**src/rtl/rgb_threshold_multi.sv**
```systemverilog
// rgb_threshold_multi: per-pixel RGB box threshold against NUM_WIN windows,
// with per-window hit count and bounding box reported at each frame start.

module rgb_thr_win #(
  parameter int R_W   = 5,
  parameter int G_W   = 6,
  parameter int B_W   = 5,
  parameter int X_W   = 11,
  parameter int Y_W   = 11,
  parameter int CNT_W = 22
) (
  input  logic                   clk,
  input  logic                   rst,
  input  logic                   cfg_we,
  input  logic [2:0]             cfg_field,
  input  logic [7:0]             cfg_wdata,
  input  logic                   fs,
  input  logic [R_W+G_W+B_W-1:0] pix,
  input  logic                   pix_de,
  input  logic [X_W-1:0]         x,
  input  logic [Y_W-1:0]         y,
  output logic                   hit,
  output logic [CNT_W-1:0]       acc_count,
  output logic [2*X_W+2*Y_W-1:0] acc_bbox
);
  typedef struct packed {
    logic [R_W-1:0] rmin, rmax;
    logic [G_W-1:0] gmin, gmax;
    logic [B_W-1:0] bmin, bmax;
    logic           en;
  } win_cfg_t;

  localparam win_cfg_t CFG_RST = '{'0, '1, '0, '1, '0, '1, 1'b0};

  win_cfg_t       shadow, active;
  logic [R_W-1:0] r;
  logic [G_W-1:0] g;
  logic [B_W-1:0] b;
  logic [X_W-1:0] xmin, xmax;
  logic [Y_W-1:0] ymin, ymax;
  logic           unused_ok;

  assign unused_ok = &{1'b0, cfg_wdata};
  assign r = pix[R_W+G_W+B_W-1 -: R_W];
  assign g = pix[G_W+B_W-1 -: G_W];
  assign b = pix[B_W-1:0];

  // Inclusive compare; an inverted range (min>max) simply never matches.
  assign hit = pix_de && active.en &&
               r >= active.rmin && r <= active.rmax &&
               g >= active.gmin && g <= active.gmax &&
               b >= active.bmin && b <= active.bmax;
  assign acc_bbox = {xmin, xmax, ymin, ymax};

  always_ff @(posedge clk) begin
    if (rst) begin
      shadow <= CFG_RST;
      active <= CFG_RST;
    end else begin
      if (fs) active <= shadow;
      if (cfg_we) begin
        case (cfg_field)
          3'd0:    shadow.rmin <= cfg_wdata[R_W-1:0];
          3'd1:    shadow.rmax <= cfg_wdata[R_W-1:0];
          3'd2:    shadow.gmin <= cfg_wdata[G_W-1:0];
          3'd3:    shadow.gmax <= cfg_wdata[G_W-1:0];
          3'd4:    shadow.bmin <= cfg_wdata[B_W-1:0];
          3'd5:    shadow.bmax <= cfg_wdata[B_W-1:0];
          3'd6:    shadow.en   <= cfg_wdata[0];
          default: ;
        endcase
      end
    end
  end

  always_ff @(posedge clk) begin
    if (rst || fs) begin
      acc_count <= '0;
      xmin      <= '1;
      xmax      <= '0;
      ymin      <= '1;
      ymax      <= '0;
    end else if (hit) begin
      if (acc_count != '1) acc_count <= acc_count + 1'b1;
      if (x < xmin) xmin <= x;
      if (x > xmax) xmax <= x;
      if (y < ymin) ymin <= y;
      if (y > ymax) ymax <= y;
    end
  end
endmodule

module rgb_threshold_multi #(
  parameter int R_W     = 5,
  parameter int G_W     = 6,
  parameter int B_W     = 5,
  parameter int NUM_WIN = 2,
  parameter int X_W     = 11,
  parameter int Y_W     = 11,
  parameter int CNT_W   = 22
) (
  input  logic                              clk,
  input  logic                              rst,
  input  logic [R_W+G_W+B_W-1:0]            in_data,
  input  logic                              in_hs,
  input  logic                              in_vs,
  input  logic                              in_de,
  input  logic                              cfg_we,
  input  logic [$clog2(NUM_WIN)+2:0]        cfg_addr,
  input  logic [7:0]                        cfg_wdata,
  output logic [NUM_WIN-1:0]                thr_data,
  output logic                              thr_hs,
  output logic                              thr_vs,
  output logic                              thr_de,
  output logic                              stat_valid,
  output logic [NUM_WIN*CNT_W-1:0]          stat_count,
  output logic [NUM_WIN*(2*X_W+2*Y_W)-1:0]  stat_bbox
);
  localparam int PIX_W = R_W + G_W + B_W;
  localparam int AW    = $clog2(NUM_WIN) + 3;
  localparam int BB_W  = 2*X_W + 2*Y_W;

  logic [PIX_W-1:0]                 s1_data;
  logic                             s1_hs, s1_vs, s1_de;
  logic                             fs;
  logic [X_W-1:0]                   x;
  logic [Y_W-1:0]                   y;
  logic [AW-1:0]                    cfg_win;
  logic [NUM_WIN-1:0]               hit;
  logic [NUM_WIN-1:0][CNT_W-1:0]    acc_count;
  logic [NUM_WIN-1:0][BB_W-1:0]     acc_bbox;

  assign cfg_win = cfg_addr >> 3;
  // Rising vsync seen between stage1 and stage2 registers.
  assign fs = s1_vs & ~thr_vs;

  for (genvar w = 0; w < NUM_WIN; w++) begin : g_win
    rgb_thr_win #(
      .R_W(R_W), .G_W(G_W), .B_W(B_W), .X_W(X_W), .Y_W(Y_W), .CNT_W(CNT_W)
    ) u_win (
      .clk       (clk),
      .rst       (rst),
      .cfg_we    (cfg_we && cfg_win == AW'(w)),
      .cfg_field (cfg_addr[2:0]),
      .cfg_wdata (cfg_wdata),
      .fs        (fs),
      .pix       (s1_data),
      .pix_de    (s1_de),
      .x         (x),
      .y         (y),
      .hit       (hit[w]),
      .acc_count (acc_count[w]),
      .acc_bbox  (acc_bbox[w])
    );
  end

  always_ff @(posedge clk) begin
    if (rst) begin
      s1_data  <= '0;
      s1_hs    <= 1'b0;
      s1_vs    <= 1'b0;
      s1_de    <= 1'b0;
      thr_data <= '0;
      thr_hs   <= 1'b0;
      thr_vs   <= 1'b0;
      thr_de   <= 1'b0;
    end else begin
      s1_data  <= in_data;
      s1_hs    <= in_hs;
      s1_vs    <= in_vs;
      s1_de    <= in_de;
      thr_data <= hit;
      thr_hs   <= s1_hs;
      thr_vs   <= s1_vs;
      thr_de   <= s1_de;
    end
  end

  // Position of the pixel currently in stage1; thr_de is the previous stage1 de.
  always_ff @(posedge clk) begin
    if (rst || fs) begin
      x <= '0;
      y <= '0;
    end else if (s1_de) begin
      if (x != '1) x <= x + 1'b1;
    end else if (thr_de) begin
      x <= '0;
      if (y != '1) y <= y + 1'b1;
    end
  end

  always_ff @(posedge clk) begin
    if (rst) begin
      stat_valid <= 1'b0;
      stat_count <= '0;
      stat_bbox  <= '0;
    end else begin
      stat_valid <= fs;
      if (fs) begin
        stat_count <= acc_count;
        stat_bbox  <= acc_bbox;
      end
    end
  end
endmodule

```
**config.mk**
```make
export PLATFORM = asap7
export DESIGN_NAME = rgb_threshold_multi
export DESIGN_NICKNAME = d
export VERILOG_FILES = /design/src/rtl/rgb_threshold_multi.sv
export SDC_FILE = /design/constraint.sdc
export NUM_CORES = 1
export LEC_CHECK = 0
export BUFFER_PORTS_ARGS = -buffer_cell BUFx3_ASAP7_75t_R
export CAP_MARGIN = 15
export CORE_MARGIN = 1.5
export CORE_UTILIZATION = 65
export CORNER = BC
export DETAILED_ROUTE_END_ITERATION = 10
export PLACE_DENSITY = 0.87
export SETUP_SLACK_MARGIN = 2.0
export SYNTH_ARGS = -nofsm -noshare
export SYNTH_HDL_FRONTEND = slang
export SYNTH_SLANG_ARGS = --single-unit
export TNS_END_PERCENT = 30
```
**constraint.sdc**
```tcl
# times in ps, capacitances in fF
create_clock -name clk -period 730 [get_ports clk]
set_input_delay 36.5 -clock clk [delete_from_list [all_inputs] [get_ports clk]]
set_output_delay 36.5 -clock clk [all_outputs]
set_load 2 [all_outputs]
```
**asap7_excerpts/config.mk**
```make
# Some lines of asap7/config.mk
# The design's config.mk overrides what is set with ?=.
export DONT_USE_CELLS          = *x1p*_ASAP7* *xp*_ASAP7*
export DONT_USE_CELLS          += SDF* ICG*
export PLACE_DENSITY ?= 0.60
export MIN_ROUTING_LAYER       ?= M2
export MIN_CLK_ROUTING_LAYER   ?= M4
export MAX_ROUTING_LAYER       ?= M7
```
**asap7_excerpts/tech.lef**
```lef
# Some lines of asap7/lef/asap7_tech_1x_201209.lef
LAYER M1
  TYPE ROUTING ;
  DIRECTION VERTICAL ;
  PITCH 0.036 ;
  WIDTH 0.018 ;
END M1
LAYER M2
  TYPE ROUTING ;
  DIRECTION HORIZONTAL ;
  WIDTH 0.018 ;
  PITCH 0.045 0.036 ;
END M2
LAYER M3
  TYPE ROUTING ;
  DIRECTION VERTICAL ;
  PITCH 0.036 ;
  WIDTH 0.018 ;
END M3
LAYER M4
  TYPE ROUTING ;
  DIRECTION HORIZONTAL ;
  PITCH 0.048 ;
  WIDTH 0.024 ;
END M4
LAYER M5
  TYPE ROUTING ;
  DIRECTION VERTICAL ;
  PITCH 0.048 ;
  WIDTH 0.024 ;
END M5
LAYER M6
  TYPE ROUTING ;
  DIRECTION HORIZONTAL ;
  PITCH 0.064 ;
  WIDTH 0.032 ;
END M6
LAYER M7
  TYPE ROUTING ;
  DIRECTION VERTICAL ;
  PITCH 0.064 ;
  WIDTH 0.032 ;
  TYPE ROUTING ;
  DIRECTION VERTICAL ;
END M7
# Some lines of asap7/lef/asap7sc7p5t_28_R_1x_220121a.lef
SITE asap7sc7p5t
  CLASS CORE ;
  SIZE 0.054 BY 0.270 ;
END asap7sc7p5t
```
**asap7_excerpts/setRC.tcl**
```tcl
# Some lines of asap7/setRC.tcl
# kohm/um and fF/um, for estimates until the routed wires are extracted.
set_layer_rc -layer M2 -resistance 4.62311E-02 -capacitance 1.84542E-01
set_layer_rc -layer M3 -resistance 3.63251E-02 -capacitance 1.53955E-01
set_layer_rc -layer M4 -resistance 2.03083E-02 -capacitance 1.89434E-01
set_layer_rc -layer M5 -resistance 1.93005E-02 -capacitance 1.71593E-01
set_layer_rc -layer M6 -resistance 1.18619E-02 -capacitance 1.76146E-01
set_layer_rc -layer M7 -resistance 1.25311E-02 -capacitance 1.47030E-01
set_wire_rc -signal -resistance 3.23151E-02 -capacitance 1.73323E-01
set_wire_rc -clock -resistance 5.13971E-02 -capacitance 1.44549E-01
```
**asap7_excerpts/cells.lib**
```liberty
/* Parts of the Liberty data used for synthesis and timing (excerpt, values as in the source). It
   holds, for a selection of cell families, the type with the most total area after synthesis (run
   1). It also covers part of the worst setup path after synthesis (run 1). Some of that path's arcs
   have their delay table, with only the index points near the path's slews and loads. Units and
   nominal conditions, the same in each file, are given once. Other cells, attributes and tables are
   omitted. */
/* asap7/lib/NLDM/asap7sc7p5t_INVBUF_RVT_FF_nldm_220122.lib.gz */
library (asap7sc7p5t_INVBUF_RVT_FF_nldm_211120) {
  delay_model : table_lookup;
  capacitive_load_unit (1,ff);
  leakage_power_unit : "1pW";
  time_unit : "1ps";
  voltage_unit : "1V";
  nom_temperature : 0;
  nom_voltage : 0.77;
  operating_conditions (PVT_0P77V_0C) {
    process : 1;
    temperature : 0;
    voltage : 0.77;
  }
  lu_table_template (delay_template_7x7_x1) {
    variable_1 : input_net_transition;
    variable_2 : total_output_net_capacitance;
  }
  cell (BUFx3_ASAP7_75t_R) {
    area : 0.08748;
    pin (Y) {
      direction : output;
      function : "A";
      max_capacitance : 92.16;
      timing () {
        related_pin : "A";
        timing_sense : positive_unate;
        timing_type : combinational;
        cell_fall (delay_template_7x7_x1) {
          index_1 ("20, 40, 80");
          index_2 ("5.76, 11.52");
          values ( \
            "21.196, 26.0084", \
            "26.0286, 30.9357", \
            "32.795, 37.8172" \
          );
        }
      }
    }
    pin (A) {
      direction : input;
      capacitance : 0.693513;
      rise_capacitance : 0.693366;
      fall_capacitance : 0.693513;
    }
  }
  cell (INVx1_ASAP7_75t_R) {
    area : 0.04374;
    leakage_power () {
      value : 32.6162;
    }
    pin (Y) {
      direction : output;
      function : "!A";
      max_capacitance : 46.08;
    }
    pin (A) {
      direction : input;
      capacitance : 0.683716;
      rise_capacitance : 0.683678;
      fall_capacitance : 0.683716;
    }
  }
}
/* asap7/lib/NLDM/asap7sc7p5t_OA_RVT_FF_nldm_211120.lib.gz */
library (asap7sc7p5t_OA_RVT_FF_nldm_211120) {
  cell (OAI22x1_ASAP7_75t_R) {
    area : 0.1458;
    leakage_power () {
      value : 120.078;
    }
    pin (Y) {
      direction : output;
      function : "(!A1 * !A2) + (!B1 * !B2)";
      max_capacitance : 46.08;
    }
    pin (A1) {
      direction : input;
      capacitance : 1.19764;
      rise_capacitance : 1.18129;
      fall_capacitance : 1.19764;
    }
    pin (A2) {
      direction : input;
      capacitance : 1.33519;
      rise_capacitance : 1.33519;
      fall_capacitance : 1.33423;
    }
    pin (B1) {
      direction : input;
      capacitance : 1.10439;
      rise_capacitance : 1.10301;
      fall_capacitance : 1.10439;
    }
    pin (B2) {
      direction : input;
      capacitance : 1.24926;
      rise_capacitance : 1.24926;
      fall_capacitance : 1.23281;
    }
  }
}
/* asap7/lib/NLDM/asap7sc7p5t_SIMPLE_RVT_FF_nldm_211120.lib.gz */
library (asap7sc7p5t_SIMPLE_RVT_FF_nldm_250407) {
  lu_table_template (delay_template_7x7) {
    variable_1 : input_net_transition;
    variable_2 : total_output_net_capacitance;
  }
  cell (AND3x2_ASAP7_75t_R) {
    area : 0.10206;
    pin (Y) {
      direction : output;
      function : "(A * B * C)";
      max_capacitance : 92.16;
      timing () {
        related_pin : "C";
        timing_sense : positive_unate;
        timing_type : combinational;
        cell_fall (delay_template_7x7) {
          index_1 ("10, 20");
          index_2 ("2.88, 5.76");
          values ( \
            "16.9892, 20.7051", \
            "20.1897, 23.9197" \
          );
        }
      }
    }
    pin (A) {
      direction : input;
      capacitance : 0.654126;
      rise_capacitance : 0.653265;
      fall_capacitance : 0.654126;
    }
    pin (B) {
      direction : input;
      capacitance : 0.612335;
      rise_capacitance : 0.612335;
      fall_capacitance : 0.60135;
    }
    pin (C) {
      direction : input;
      capacitance : 0.645518;
      rise_capacitance : 0.645518;
      fall_capacitance : 0.633676;
    }
  }
  cell (NAND2x1_ASAP7_75t_R) {
    area : 0.08748;
    cell_leakage_power : 73.0228;
    leakage_power () {
      value : 73.0228;
    }
    pin (Y) {
      direction : output;
      function : "(!A) + (!B)";
      max_capacitance : 46.08;
    }
    pin (A) {
      direction : input;
      capacitance : 1.07898;
      rise_capacitance : 1.07898;
      fall_capacitance : 1.04531;
    }
    pin (B) {
      direction : input;
      capacitance : 1.08055;
      rise_capacitance : 1.07894;
      fall_capacitance : 1.08055;
    }
  }
  cell (OR3x2_ASAP7_75t_R) {
    area : 0.10206;
    pin (Y) {
      direction : output;
      function : "(A) + (B) + (C)";
      max_capacitance : 92.16;
      timing () {
        related_pin : "B";
        timing_sense : positive_unate;
        timing_type : combinational;
        cell_fall (delay_template_7x7) {
          index_1 ("10, 20, 40");
          index_2 ("2.88, 5.76");
          values ( \
            "27.8852, 32.607", \
            "30.1221, 34.8466", \
            "34.3458, 39.1263" \
          );
        }
      }
    }
    pin (A) {
      direction : input;
      capacitance : 0.654571;
      rise_capacitance : 0.654571;
      fall_capacitance : 0.653536;
    }
    pin (B) {
      direction : input;
      capacitance : 0.613134;
      rise_capacitance : 0.601292;
      fall_capacitance : 0.613134;
    }
    pin (C) {
      direction : input;
      capacitance : 0.643408;
      rise_capacitance : 0.630368;
      fall_capacitance : 0.643408;
    }
  }
  cell (XNOR2x1_ASAP7_75t_R) {
    area : 0.17496;
    pin (Y) {
      direction : output;
      function : "(A * B) + (!A * !B)";
      max_capacitance : 46.08;
      timing () {
        related_pin : "B";
        timing_sense : non_unate;
        timing_type : combinational;
        cell_rise (delay_template_7x7) {
          index_1 ("10, 20");
          index_2 ("0.72, 1.44");
          values ( \
            "8.69749, 10.626", \
            "10.4827, 12.7339" \
          );
        }
      }
    }
    pin (A) {
      direction : input;
      capacitance : 1.68122;
      rise_capacitance : 1.63658;
      fall_capacitance : 1.68122;
    }
    pin (B) {
      direction : input;
      capacitance : 1.69924;
      rise_capacitance : 1.68495;
      fall_capacitance : 1.69924;
    }
  }
}
/* asap7/lib/NLDM/asap7sc7p5t_SEQ_RVT_FF_nldm_220123.lib */
library (asap7sc7p5t_SEQ_RVT_FF_nldm_220123) {
  lu_table_template (delay_template_7x7) {
    variable_1 : input_net_transition;
    variable_2 : total_output_net_capacitance;
  }
  cell (DFFHQNx1_ASAP7_75t_R) {
    area : 0.2916;
    leakage_power () {
      value : 150.698;
    }
    pin (QN) {
      direction : output;
      function : "IQN";
      max_capacitance : 46.08;
      timing () {
        related_pin : "CLK";
        timing_sense : non_unate;
        timing_type : rising_edge;
        cell_fall (delay_template_7x7) {
          index_1 ("5, 10, 20");
          index_2 ("1.44, 2.88, 5.76, 11.52");
          values ( \
            "35.789, 41.5655, 50.4255, 65.2031", \
            "37.3171, 43.095, 51.954, 66.7169", \
            "40.0331, 45.8049, 54.6668, 69.46" \
          );
        }
      }
    }
    pin (CLK) {
      direction : input;
      capacitance : 0.52201;
      rise_capacitance : 0.517449;
      fall_capacitance : 0.52201;
    }
    pin (D) {
      direction : input;
      capacitance : 0.62135;
      rise_capacitance : 0.62135;
      fall_capacitance : 0.619256;
    }
    ff (IQN,IQNN) {
      clocked_on : "CLK";
      next_state : "!D";
    }
  }
}
```
### Cells and area after synthesis (run 1), for the excerpt's cell types

Instances and area
* DFFHQNx1: number 443, area 129.179 um^2
* OAI22x1: number 112, area 16.330 um^2
* NAND2x1: number 155, area 13.559 um^2
* INVx1: number 270, area 11.810 um^2
* XNOR2x1: number 9, area 1.575 um^2
* AND3x2: number 4, area 0.408 um^2
* BUFx3: number 2, area 0.175 um^2
* OR3x2: number 1, area 0.102 um^2
* types not in the excerpt (36): number 1035, area 109.423 um^2
* all cells: number 2031, area 282.560 um^2

### Worst setup path after synthesis (run 1), arc by arc

Ideal clock, no wire load.

* path kind: register -> register
* clock arrival at the launching flip-flop: 0.0 ps

Arc by arc
* DFFHQNx1: arc CLK -> QN, edges rise -> fall, input slew 0.0 ps, fanout 3, load capacitance 3.54 fF, arc delay 42.1 ps
* OR4x1: arc D -> Y, edges fall -> fall, input slew 27.9 ps, fanout 3, load capacitance 2.35 fF, arc delay 34.6 ps
* OR4x1: arc D -> Y, edges fall -> fall, input slew 18.4 ps, fanout 6, load capacitance 4.18 fF, arc delay 38.7 ps
* OR3x2: arc B -> Y, edges fall -> fall, input slew 27.1 ps, fanout 5, load capacitance 3.96 fF, arc delay 33.4 ps
* OR4x1: arc C -> Y, edges fall -> fall, input slew 16.8 ps, fanout 3, load capacitance 2.37 fF, arc delay 33.0 ps
* OR3x1: arc C -> Y, edges fall -> fall, input slew 18.5 ps, fanout 4, load capacitance 3.50 fF, arc delay 30.5 ps
* OR4x1: arc D -> Y, edges fall -> fall, input slew 22.1 ps, fanout 2, load capacitance 2.92 fF, arc delay 35.7 ps
* BUFx3: arc A -> Y, edges fall -> fall, input slew 21.2 ps, fanout 10, load capacitance 6.27 fF, arc delay 21.9 ps
* AND3x2: arc C -> Y, edges fall -> fall, input slew 13.9 ps, fanout 2, load capacitance 3.10 fF, arc delay 18.5 ps
* XNOR2x1: arc B -> Y, edges fall -> rise, input slew 10.7 ps, fanout 1, load capacitance 0.58 fF, arc delay 8.4 ps
* AND2x2: arc B -> Y, edges rise -> rise, input slew 16.0 ps, fanout 1, load capacitance 0.62 fF, arc delay 16.2 ps

* arrival: 313.0 ps
* required time: 715.0 ps
* path slack: 401.9 ps

==> metrics.md, run 1 <==
| Metric | Value |
|---|---|
| DRT Pass-1 Iters | `4` |
| Total number of vias | `between 15,000 and 20,000` |
| Avg Cell Area, Syn | `0.139 um2` |
| Count of pins over their slew limit | `0` |
| Period Utilization, post-route | `51.9%` |
| Grt ovf | `0` |
| Final hold slack | `6.65 ps` |
| Total CTS buffers | `48` |
| RSZ-0062 raised after global routing | `false` |
| Synth async-reset ratio | `0%` |
| Die height | `23.8 um` |
| Routed len/inst | `2.38 um` |
| Core area | `427 um2` |
| Most frequent cells in the layout | `DFFHQNx1 (443), INVx1 (270), BUFx3 (178), NAND2x1 (154), OA211x2 (116)` |
| Worst setup EP type | `flip-flop` |
| Final ANT Viol Nets | `0` |
| Max_cap viols | `0` |
| Final Skew | `just over 6 ps` |
| Filler instances | `1,928` |
| Worst Path Buf+Inv | `0` |
| Hold Path Cell Cnt | `5` |
| DIE AREA | `around 570 um2` |
| Hold Path Origin | `in_data[11]` |
| Post-synthesis instance area | `283 um2` |
| Die Span X | `23.8 um` |
| Reg2Reg Depth | `9` |
| # DRC | `0` |
| Max stage delay on crit path | `54 ps` |
| FMAX | `2.64 GHz` |
| CP delay by family, top | `simple AND/OR/NAND/NOR gates` |
| Starting density of the core | `66.2%` |
| RR Startpoint | `g_win[0].u_win.acc_count[3]` |
| Seq/Total Area, Yosys | `approximately 46%` |
| CTS tree | `built` |
| Root buffer cell | `BUFx4` |
| Share of cells above drive strength 1 | `32.4%` |
| Placed insts | `2,206` |
| Tightest Pin Transition | `about 250 ps` |
| Clock transition at path regs | `approximately 13 ps` |
| Tmin final | `about 380 ps` |
| Layout Cells excl Fill | `approximately 2,400` |
| Row count | `76` |
| Post-synth net total | `2,065` |
| CTS max path bufs | `3` |
| Yosys top cell area share | `45.7%` |
| Post-CTS setup buffer count | `0` |
| DR iter-0 viols | `463` |
| Leak | `slightly below 0.2 uW` |
| Worst slew margin | `21.6%` |
| Area of the multi-input gates | `~130 um2` |
| Number of diodes | `0` |
| Critical Path, Cell by Cell | `OR4x1, OR4x1, OR3x2, OR4x1, OR3x1, OR4x1, NAND2x2, XNOR2x2, AND2x2` |
| NumNets Final | `roughly 2,200` |
| Commonest non-fill, non-tap cell in the layout | `DFFHQNx1` |
| Status | `finished, final reports clean` |
| Total power | `1740 uW` |
| Total power divided by cell area | `between 5000 and 6000 nW/um2` |
| CTS Sinks | `443` |
| Final setup TNS | `0 ps` |
| Syn Inst Count | `2,031` |
| CP startpoint | `g_win[0].u_win.acc_count[3]` |
| I/O Buffers | `~170` |
| Setup violations, final | `0` |
| Cell mode on critical path | `OR4x1` |
| First-pass GRT wire length | `8.82 mm` |
| WP data required | `roughly 800 ps` |
| GP Congestion | `0.586` |
| CP max stage cell | `OR4x1` |
| Hold Crit Class | `in2reg` |
| Routed wire length | `5.63 mm` |
| DR vias/cell | `8.12` |
| Worst Path Arrival | `448 ps` |
| Startpoint types | `flip-flop` |
| Final Hold Viols | `0` |
| Number of global-route vias before repair | `about 17,000` |
| GR Util All Layers | `11.6%` |
| Max VDD drop | `0.00262 V` |
| Worst skew pair latency | `77 ps` |
| DP HPWL | `3.81 mm` |
| Type of the worst setup path | `reg2reg` |
| Yosys top cell by area | `DFFHQNx1` |
| Pin count of the biggest net entering global routing | `80` |
| Flop2flop setup slack | `351 ps` |
| Layout area overhead | `9.20%` |
| CP max FO | `14` |
| Hold EP | `s1_data[11]` |
| Largest cells by area after synthesis | `DFFHQNx1 (46%), OAI22x1 (5.8%), NAND2x1 (4.8%)` |
| Yosys cell types | `44` |
| Yosys reg bits | `443` |
| Dominant synthesized flop cell | `DFFHQNx1` |
| H-tree Lvls | `2` |
| Ys Warns | `1` |
| FF/Latch Area | `129 um2` |
| R2R Path End | `g_win[0].u_win.acc_count[0]` |
| Final Util | `between 70% and 80%` |
| IO Pins | `172` |
cells in the mapped netlist, types with 3 or more instances:
master,number
MAJx2,18
DFFHQNx1,443
NOR3x1,10
XNOR2x2,19
AND3x1,35
NOR2x1,44
NAND3x1,3
OR3x1,66
OA211x2,116
AOI22x1,41
AOI221x1,3
BUFx2,154
AND2x2,75
XOR2x2,20
NAND2x1,155
AO32x1,66
OR5x1,9
INVx1,270
XNOR2x1,9
OR4x1,29
OA21x2,33
AO21x1,92
AO211x2,3
AO22x1,27
OAI21x1,46
OA222x2,5
OAI22x1,112
AOI21x1,7
AO221x1,19
AND4x1,8
AO31x2,3
OA22x2,12
OA31x2,4
OR2x2,58
AND3x2,4
registers in the layout (all words and copies together), names as in the netlist, 2 cells and up:
register and flops:
stat_count 44, g_win.u_win.ymin 22, g_win.u_win.xmax 22, s1_data 16, g_win.u_win.acc_count 44, g_win.u_win.ymax 22, x 11, g_win.u_win.active 66
y 11, thr_data 2, stat_bbox 88, g_win.u_win.shadow 66, g_win.u_win.xmin 22
cell families (layout without fill, tap and decap cells):
family / after synthesis / after routing / share of synthesized area, %
compound gates: 596 / 596 / 26.3
simple gates: 499 / 499 / 16.1
flops: 443 / 443 / 45.7
buf+inv: 427 / 609 / 8.27
xor+xnor: 48 / 48 / 2.77
fa+ha+maj: 18 / 18 / 0.836
layout make-up:
| type | count | share of cell area (%) |
|---|---|---|
| repair buffers | 259 | 7.01 |
| multi-input cells | 1161 | 42.2 |
| clock buffers | 79 | 3.68 |
| clock inverters | 1 | 0.0236 |
| flip-flops and latches | 443 | 41.9 |
| inverters | 270 | 3.83 |
| well taps | 152 | 1.44 |
power breakdown:
group | internal [uW] | leakage [uW] | switching [uW]
sequential | 931 | 0.0684 | 10.4
combinational | 43.4 | 0.121 | 64.8
clock | 380 | 0.00946 | 313
total | 1350 | 0.199 | 388
routing by layer:
| layer | routed length, um | track usage, % | share of wire [%] |
|---|---|---|---|
| M7 | 0 | 0 | 0 |
| M6 | 0 | 0 | 0 |
| M5 | 173 | 2.16 | 3.1 |
| M4 | 541 | 2.75 | 9.6 |
| M3 | 2830 | 24.4 | 50 |
| M2 | 2090 | 27.2 | 37 |
repair_timing:
item,4_1_cts,5_1_grt
hold endpoints to repair,83,15
gates resized for setup,0,0
hold buffers,70,9
how the worst max path moves through the flow:
stage,to,slack (ps),cells past startpoint
CTS,g_win[0].u_win.acc_count[0],356,9
detailed placement,g_win[1].u_win.active[12],346,7
global route,g_win[0].u_win.acc_count[0],341,9
global placement,g_win[0].u_win.active[12],349,7
finish,g_win[0].u_win.acc_count[0],351,9
floorplan,g_win[0].u_win.acc_count[8],402,10
tightest hold or removal path, cell delays in order:
cell and delay [ps]:
BUFx2 10, BUFx3 11, BUFx2 12, AND2x2 13
BUFx2 13
per-stage QoR:
step	cell area (um2)	setup slack, ps
global placement	291	349
detailed placement	291	346
finish	309	351
CTS	308	356
global route	309	341
floorplan	283	402
No activity file was read; power rests on OpenSTA's default activity.
==> inputs of run 2 (changes only) <==
--- a/config.mk
+++ b/config.mk
@@ -8,10 +8,10 @@
 export BUFFER_PORTS_ARGS = -buffer_cell BUFx3_ASAP7_75t_R
 export CAP_MARGIN = 15
 export CORE_MARGIN = 1.5
-export CORE_UTILIZATION = 65
+export CORE_UTILIZATION = 60
 export CORNER = BC
 export DETAILED_ROUTE_END_ITERATION = 10
-export PLACE_DENSITY = 0.87
+export PLACE_DENSITY = 0.82
 export SETUP_SLACK_MARGIN = 2.0
 export SYNTH_ARGS = -nofsm -noshare
 export SYNTH_HDL_FRONTEND = slang
==> constraint.sdc (replaced) <==
# times in ps, capacitances in fF
create_clock -name clk -period 350 [get_ports clk]
set_input_delay 17.5 -clock clk [delete_from_list [all_inputs] [get_ports clk]]
set_output_delay 17.5 -clock clk [all_outputs]
set_load 2 [all_outputs]
==> run 2 against run 1 <==
  * Clock skew grew 3.9 ps
  * Clock power grew 100%
  * Global-route usage shrank 0.88 points
  * Register-to-register slack lost 340 ps
  * Non-clock buffer count grew 76
  * Hold slack lost 4.4 ps
  * Sequential power grew 110%
  * Fmax grew 12%
  * Clock-buffer cell count shrank 45
  * Via count grew 0.46%
  * Critical path type unchanged
  * Largest cell class unchanged
  * Largest power group unchanged
==> metrics.md, run 2 (synthesis results as in run 1) <==
| Metric | Value |
|---|---|
| Commonest non-fill, non-tap cell in the layout | `DFFHQNx1` |
| Leak | `0.206 uW` |
| CP max stage cell | `OA211x2` |
| Number of global-route vias before repair | `17,400` |
| Max layer used | `M6` |
| Largest regs | `stat_bbox: 88 flops, g_win.u_win.active: 66 flops, g_win.u_win.shadow: 66 flops` |
| Net Sw Power | `838 uW` |
| Share of cells above drive strength 1 | `33.5%` |
| CTS tree | `built` |
| Critical Path, Cell by Cell | `INVx1, AOI211x1, OA211x2, OA211x2, OA211x2, AND2x2, OA211x2, NAND2x1, OA211x2` |
| Worst Path Arrival | `397 ps` |
| Total number of vias | `19,300` |
| Final Util | `68.0%` |
| Layout area overhead | `11.1%` |
| Final Skew | `10.1 ps` |
| Startpoint types | `flip-flop` |
| DR vias/cell | `about 8` |
| Pin count of the biggest net entering global routing | `99` |
| Clock share of power | `39.1%` |
| NumNets Final | `2,268` |
| Routed len/inst | `2.36 um` |
| Max FFs per register | `88` |
| Final Hold Viols | `0` |
| # DRC | `0` |
| Row count | `just under 80` |
| Max VDD drop | `0.0106 V` |
| Detail Route M4 WL | `544 um` |
| Count of pins over their slew limit | `0` |
| DR iter-0 viols | `411` |
| Switching share of power | `23.2%` |
| Total CTS buffers | `23` |
| Worst setup EP type | `flip-flop` |
| DP HPWL | `3.83 mm` |
| Clock transition at path regs | `17 ps` |
| Tmin final | `337 ps` |
| Pre-CTS setup slack | `19.6 ps` |
| IO Pins | `between 150 and 200` |
| Largest Register | `stat_bbox` |
| Final WS setup | `12.9 ps` |
| WP data required | `410 ps` |
| DRT M2 WL | `2.08 mm` |
| First-pass GRT wire length | `8.89 mm` |
| Die height | `24.7 um` |
| Final ANT Viol Nets | `0` |
| Max stage delay on crit path | `63 ps` |
| Status | `finished, final reports clean` |
| Worst slew margin | `39.4%` |
| Seq pwr share | `54.2%` |
| FMAX | `2.97 GHz` |
| Setup violations, final | `0` |
| WL M3 | `2.90 mm` |
| GR Util All Layers | `10.8%` |
| Comb power frac | `under 10%` |
| CTS Sinks | `443` |
| R2R Path End | `g_win[0].u_win.xmax[1]` |
| CP max FO | `22` |
| Routed wire length | `approximately 5.7 mm` |
| Flop2flop setup slack | `between 10 and 15 ps` |
| Total power divided by cell area | `11,500 nW/um2` |
| Grt ovf | `0` |
| Post-CTS setup buffer count | `0` |
| Worst Path Buf+Inv | `1` |
| Type of the worst setup path | `reg2reg` |
| CTS max path bufs | `3` |
| I/O Buffers | `169` |
| DRT Pass-1 Iters | `4` |
| Period Utilization, post-route | `96.3%` |
| RR Startpoint | `s1_data[10]` |
| Most frequent cells in the layout | `DFFHQNx1 (443), INVx1 (270), BUFx3 (208), NAND2x1 (154), BUFx2 (125)` |
| Internal power | `~2800 uW` |
| Tightest Pin Transition | `194 ps` |
| Hold Path Origin | `cfg_wdata[5]` |
| Filler instances | `2,128` |
| Starting density of the core | `61.2%` |
| CP delay by family, top | `compound AO/OA/AOI/OAI gates` |
| Core area | `462 um2` |
| GP Congestion | `between 0.5 and 0.6` |
| Cell mode on critical path | `OA211x2` |
| Hold Crit Class | `in2reg` |
| Number of diodes | `0` |
| H-tree Lvls | `1` |
| DIE AREA | `610 um2` |
| Hold Path Cell Cnt | `5` |
| Hold EP | `g_win[0].u_win.shadow[22]` |
| Final setup TNS | `0 ps` |
| Final hold slack | `2.27 ps` |
| Root buffer cell | `BUFx8` |
| Worst skew pair latency | `75 ps` |
| Reg2Reg Depth | `9` |
| RSZ-0062 raised after global routing | `false` |
| Max_cap viols | `0` |
| Die Span X | `24.7 um` |
-- run 2: cell count changes in the layout (fill, tap and decap cells not counted), moves of 3 or more --
cell | before | now
BUFx6f | 2 | 5
INVx3 | 1 | 4
BUFx3 | 178 | 208
BUFx2 | 95 | 125
BUFx4f | 11 | 3
BUFx8 | 44 | 3
BUFx24 | 0 | 3
BUFx4 | 5 | 0
BUFx16f | 0 | 20
-- run 2: layer usage --
layer	vias up	global-route usage [%]
M1	7438	-
M2	10600	25.0
M3	1079	23.1
M4	175	1.93
M5	2	2.07
M6	0	0
M7	-	0
-- run 2: worst reg2reg max path: cells and delay by family, from the launching register on --
kind	cells	stage delay, ps
buffers and inverters	1	34
AND/OR/NAND/NOR	2	47
AO/OA/AOI/OAI	6	199
flip-flops	1	44
-- run 2: power by group through the flow --
| stage | combinational, uW | sequential, uW | clock (uW) |
|---|---|---|---|
| 6_report | 241 | 1950 | 1410 |
| 2_1_floorplan | 165 | 2020 | 0 |
| 3_3_place_gp | 208 | 2020 | 0 |
| 4_1_cts | 239 | 1960 | 1420 |
| 3_5_place_dp | 210 | 2020 | 0 |
| 5_1_grt | 251 | 1950 | 1470 |
-- run 2: cell type report --
| type | instances | area (um2) | area share [%] |
|---|---|---|---|
| Clock buffer | 34 | 8.92 | 2.84 |
| Clock inverter | 8 | 1.21 | 0.385 |
| Inverter | 270 | 11.8 | 3.76 |
| Multi-Input combinational cell | 1161 | 130 | 41.4 |
| Sequential cell | 443 | 129 | 41.1 |
| Tap cell | 158 | 4.61 | 1.47 |
| Timing Repair Buffer | 335 | 28.2 | 8.98 |
-- run 2: what timing repair did --
item,in CTS,in global routing
hold buffers,120,1
gates resized for setup,0,0
hold endpoints to repair,88,1
-- run 2: how the worst max path moves through the flow --
stage	endpoint	cells after the start	from	slack [ps]
6_report	g_win[0].u_win.xmax[1]	9	s1_data[10]	13
5_1_grt	g_win[0].u_win.xmax[8]	9	s1_data[10]	3
4_1_cts	g_win[0].u_win.xmax[9]	9	s1_data[10]	18
3_5_place_dp	g_win[0].u_win.acc_count[0]	9	g_win[0].u_win.acc_count[3]	20
3_3_place_gp	g_win[0].u_win.acc_count[0]	9	g_win[0].u_win.acc_count[3]	22
2_1_floorplan	g_win[0].u_win.acc_count[8]	10	g_win[0].u_win.acc_count[3]	22
-- run 2: through the flow --
step | total power [uW] | area (um2) | std cells
after floorplan | 2180 | 283 | 2031
after global placement | 2230 | 295 | 2246
after detailed placement | 2230 | 295 | 2246
after CTS | 3620 | 314 | 2408
after global routing | 3670 | 314 | 2409
final | 3600 | 314 | 2409
==> inputs of run 3 (changes only) <==
==> constraint.sdc (replaced) <==
# times in ps, capacitances in fF
create_clock -name clk -period 345 [get_ports clk]
set_input_delay 17.25 -clock clk [delete_from_list [all_inputs] [get_ports clk]]
set_output_delay 17.25 -clock clk [all_outputs]
set_load 2 [all_outputs]
==> run 3 against run 2 <==
  * Fmax is 2.7% higher
  * Critical endpoint is now g_win[1].u_win.xmin[1]
  * Register-to-register slack gained 4 ps
  * Wire length grew 1.1%
  * Critical path depth rose by 1
  * Sequential power hardly changed
  * Highest routed layer is now M5
  * Largest cell class unchanged
  * Core utilization is 0.15 points higher
  * Design area up 0.22%
  * Sequential share of layout area decreased by 0.090 points
  * First-iteration DRC count is 41% higher
  * Combinational power is 3% higher
  * Hold slack gained 1.7 ps
==> metrics.md, run 3 (synthesis results as in run 1) <==
| Metric | Value |
|---|---|
| Status | `finished, final reports clean` |
| CP startpoint | `s1_data[6]` |
| Comb power frac | `under 10%` |
| RSZ-0062 raised after global routing | `false` |
| DR vias/cell | `8.02` |
| CTS max path bufs | `3` |
| H-tree Lvls | `1` |
| Layout area overhead | `11.4%` |
| CP max stage cell | `NAND3x1` |
| Root buffer cell | `BUFx8` |
| Number of diodes | `0` |
| Final ANT Viol Nets | `0` |
| Clock transition at path regs | `roughly 17 ps` |
| IO Pins | `roughly 170` |
| Final WS setup | `approximately 17 ps` |
| Total number of vias | `~19,000` |
| Startpoint types | `flip-flop` |
| Row count | `79` |
| # DRC | `0` |
| Internal power | `about 2800 uW` |
| CTS Sinks | `443` |
| Die height | `approximately 25 um` |
| GR Util All Layers | `between 10 and 15%` |
| Final Skew | `~11 ps` |
| First-pass GRT wire length | `9.01 mm` |
| Clock share of power | `38.5%` |
| CTS tree | `built` |
| Period Utilization, post-route | `95.2%` |
| Pin count of the biggest net entering global routing | `68` |
| Worst skew pair latency | `between 70 and 80 ps` |
| Total power divided by cell area | `approximately 12,000 nW/um2` |
| Critical Path, Cell by Cell | `INVx1, OA211x2, OR3x1, AO21x1, AND4x1, NAND3x1, AO221x1, BUFx3, OR2x2, AO21x1` |
| Core area | `462 um2` |
| Worst setup EP type | `flip-flop` |
| Max stage delay on crit path | `46 ps` |
| Cell mode on critical path | `AO21x1` |
| Final hold slack | `3.99 ps` |
| Worst slew margin | `56.8%` |
| GP Congestion | `0.569` |
| NumNets Final | `2,284` |
| Tmin final | `328 ps` |
| Number of global-route vias before repair | `17,700` |
| Detail Route M4 WL | `609 um` |
| Largest regs | `stat_bbox: 88 flops, g_win.u_win.active: 66 flops, g_win.u_win.shadow: 66 flops` |
| Commonest non-fill, non-tap cell in the layout | `DFFHQNx1` |
| Net Sw Power | `846 uW` |
| Grt ovf | `0` |
| Setup violations, final | `0` |
| Worst Path Arrival | `389 ps` |
| Max VDD drop | `0.00889 V` |
| Type of the worst setup path | `reg2reg` |
| FMAX | `about 3.0 GHz` |
| Most frequent cells in the layout | `DFFHQNx1 (443), INVx1 (270), BUFx3 (219), NAND2x1 (154), BUFx2 (123)` |
| DR iter-0 viols | `579` |
| Finished Cell Area | `315 um2` |
| DP HPWL | `~3.9 mm` |
| DRT Pass-1 Iters | `4` |
| Hold Crit Class | `in2reg` |
| DRT M2 WL | `2.05 mm` |
| Share of cells above drive strength 1 | `about 34%` |
| Max FFs per register | `88` |
| Seq pwr share | `a little over half` |
| Filler instances | `roughly 2,200` |
| Routed wire length | `5.75 mm` |
| DIE AREA | `~610 um2` |
| I/O Buffers | `169` |
| Post-DP Area | `296 um2` |
| Worst Path Buf+Inv | `2` |
| WP data required | `just over 400 ps` |
| Die Span X | `around 25 um` |
| Hold Path Origin | `in_data[3]` |
| Final Hold Viols | `0` |
| CP delay by family, top | `simple AND/OR/NAND/NOR gates` |
| Tightest Pin Transition | `138 ps` |
| RR Startpoint | `s1_data[6]` |
| Switching share of power | `23.3%` |
| Routed len/inst | `2.37 um` |
| Leak | `0.207 uW` |
| Total CTS buffers | `23` |
| Pre-CTS setup slack | `17.9 ps` |
| Count of pins over their slew limit | `0` |
| WL M3 | `2.94 mm` |
| CP max FO | `20` |
| Largest Register | `stat_bbox` |
| Max_cap viols | `0` |
| Final setup TNS | `0 ps` |
| Starting density of the core | `roughly 61%` |
## run 3: what timing repair did
action	in CTS	in global routing
gates resized for setup	0	0
endpoints found under the hold margin	88	12
setup buffers	0	0
hold buffers	110	12
## run 3: routing by layer
metal	share of wire, %	track usage, %	up-vias
M3	51	23.5	1149
M6	0	0	0
M2	36	25.4	10600
M5	2.5	1.80	0
M4	11	2.15	181
M7	0	0	-
M1	-	-	7461
## run 3: cell type report
class                           instances  area (um2)  share of cell area, %
Clock inverter                          7       0.875                  0.278
Tap cell                              158        4.61                   1.46
Sequential cell                       443         129                   41.1
Clock buffer                           32        8.62                   2.74
Multi-Input combinational cell       1161         130                   41.3
Inverter                              270        11.8                   3.75
Timing Repair Buffer                  351        29.5                   9.38
## run 3: final timing paths
path,endpoint,slack [ps],depth (start not counted)
worst min register to register,g_win[1].u_win.active[17],31,1
worst min-delay path,s1_data[3],4,6
worst max-delay path,g_win[1].u_win.xmin[1],17,10
worst max register to register,g_win[1].u_win.xmin[1],17,10
## run 3: through the flow
stage	power [uW]	utilization, %	std cells
floorplan	2210	-	2031
global placement	2270	64.1	2261
detailed placement	2270	64.1	2261
CTS	3630	67.9	2410
global route	3700	68.1	2422
finish	3630	68.1	2422
## run 3: tightest hold or removal path: stages
cell	delay, ps
BUFx2	10
BUFx2	12
BUFx3	11
BUFx2	12
AND2x2	12
BUFx2	12
## run 3: power groups by stage
stage | combinational, uW | clock [uW] | sequential (uW)
2_1_floorplan | 167 | 0 | 2050
3_3_place_gp | 215 | 0 | 2050
3_5_place_dp | 218 | 0 | 2050
4_1_cts | 245 | 1400 | 1990
5_1_grt | 260 | 1460 | 1980
6_report | 249 | 1400 | 1980
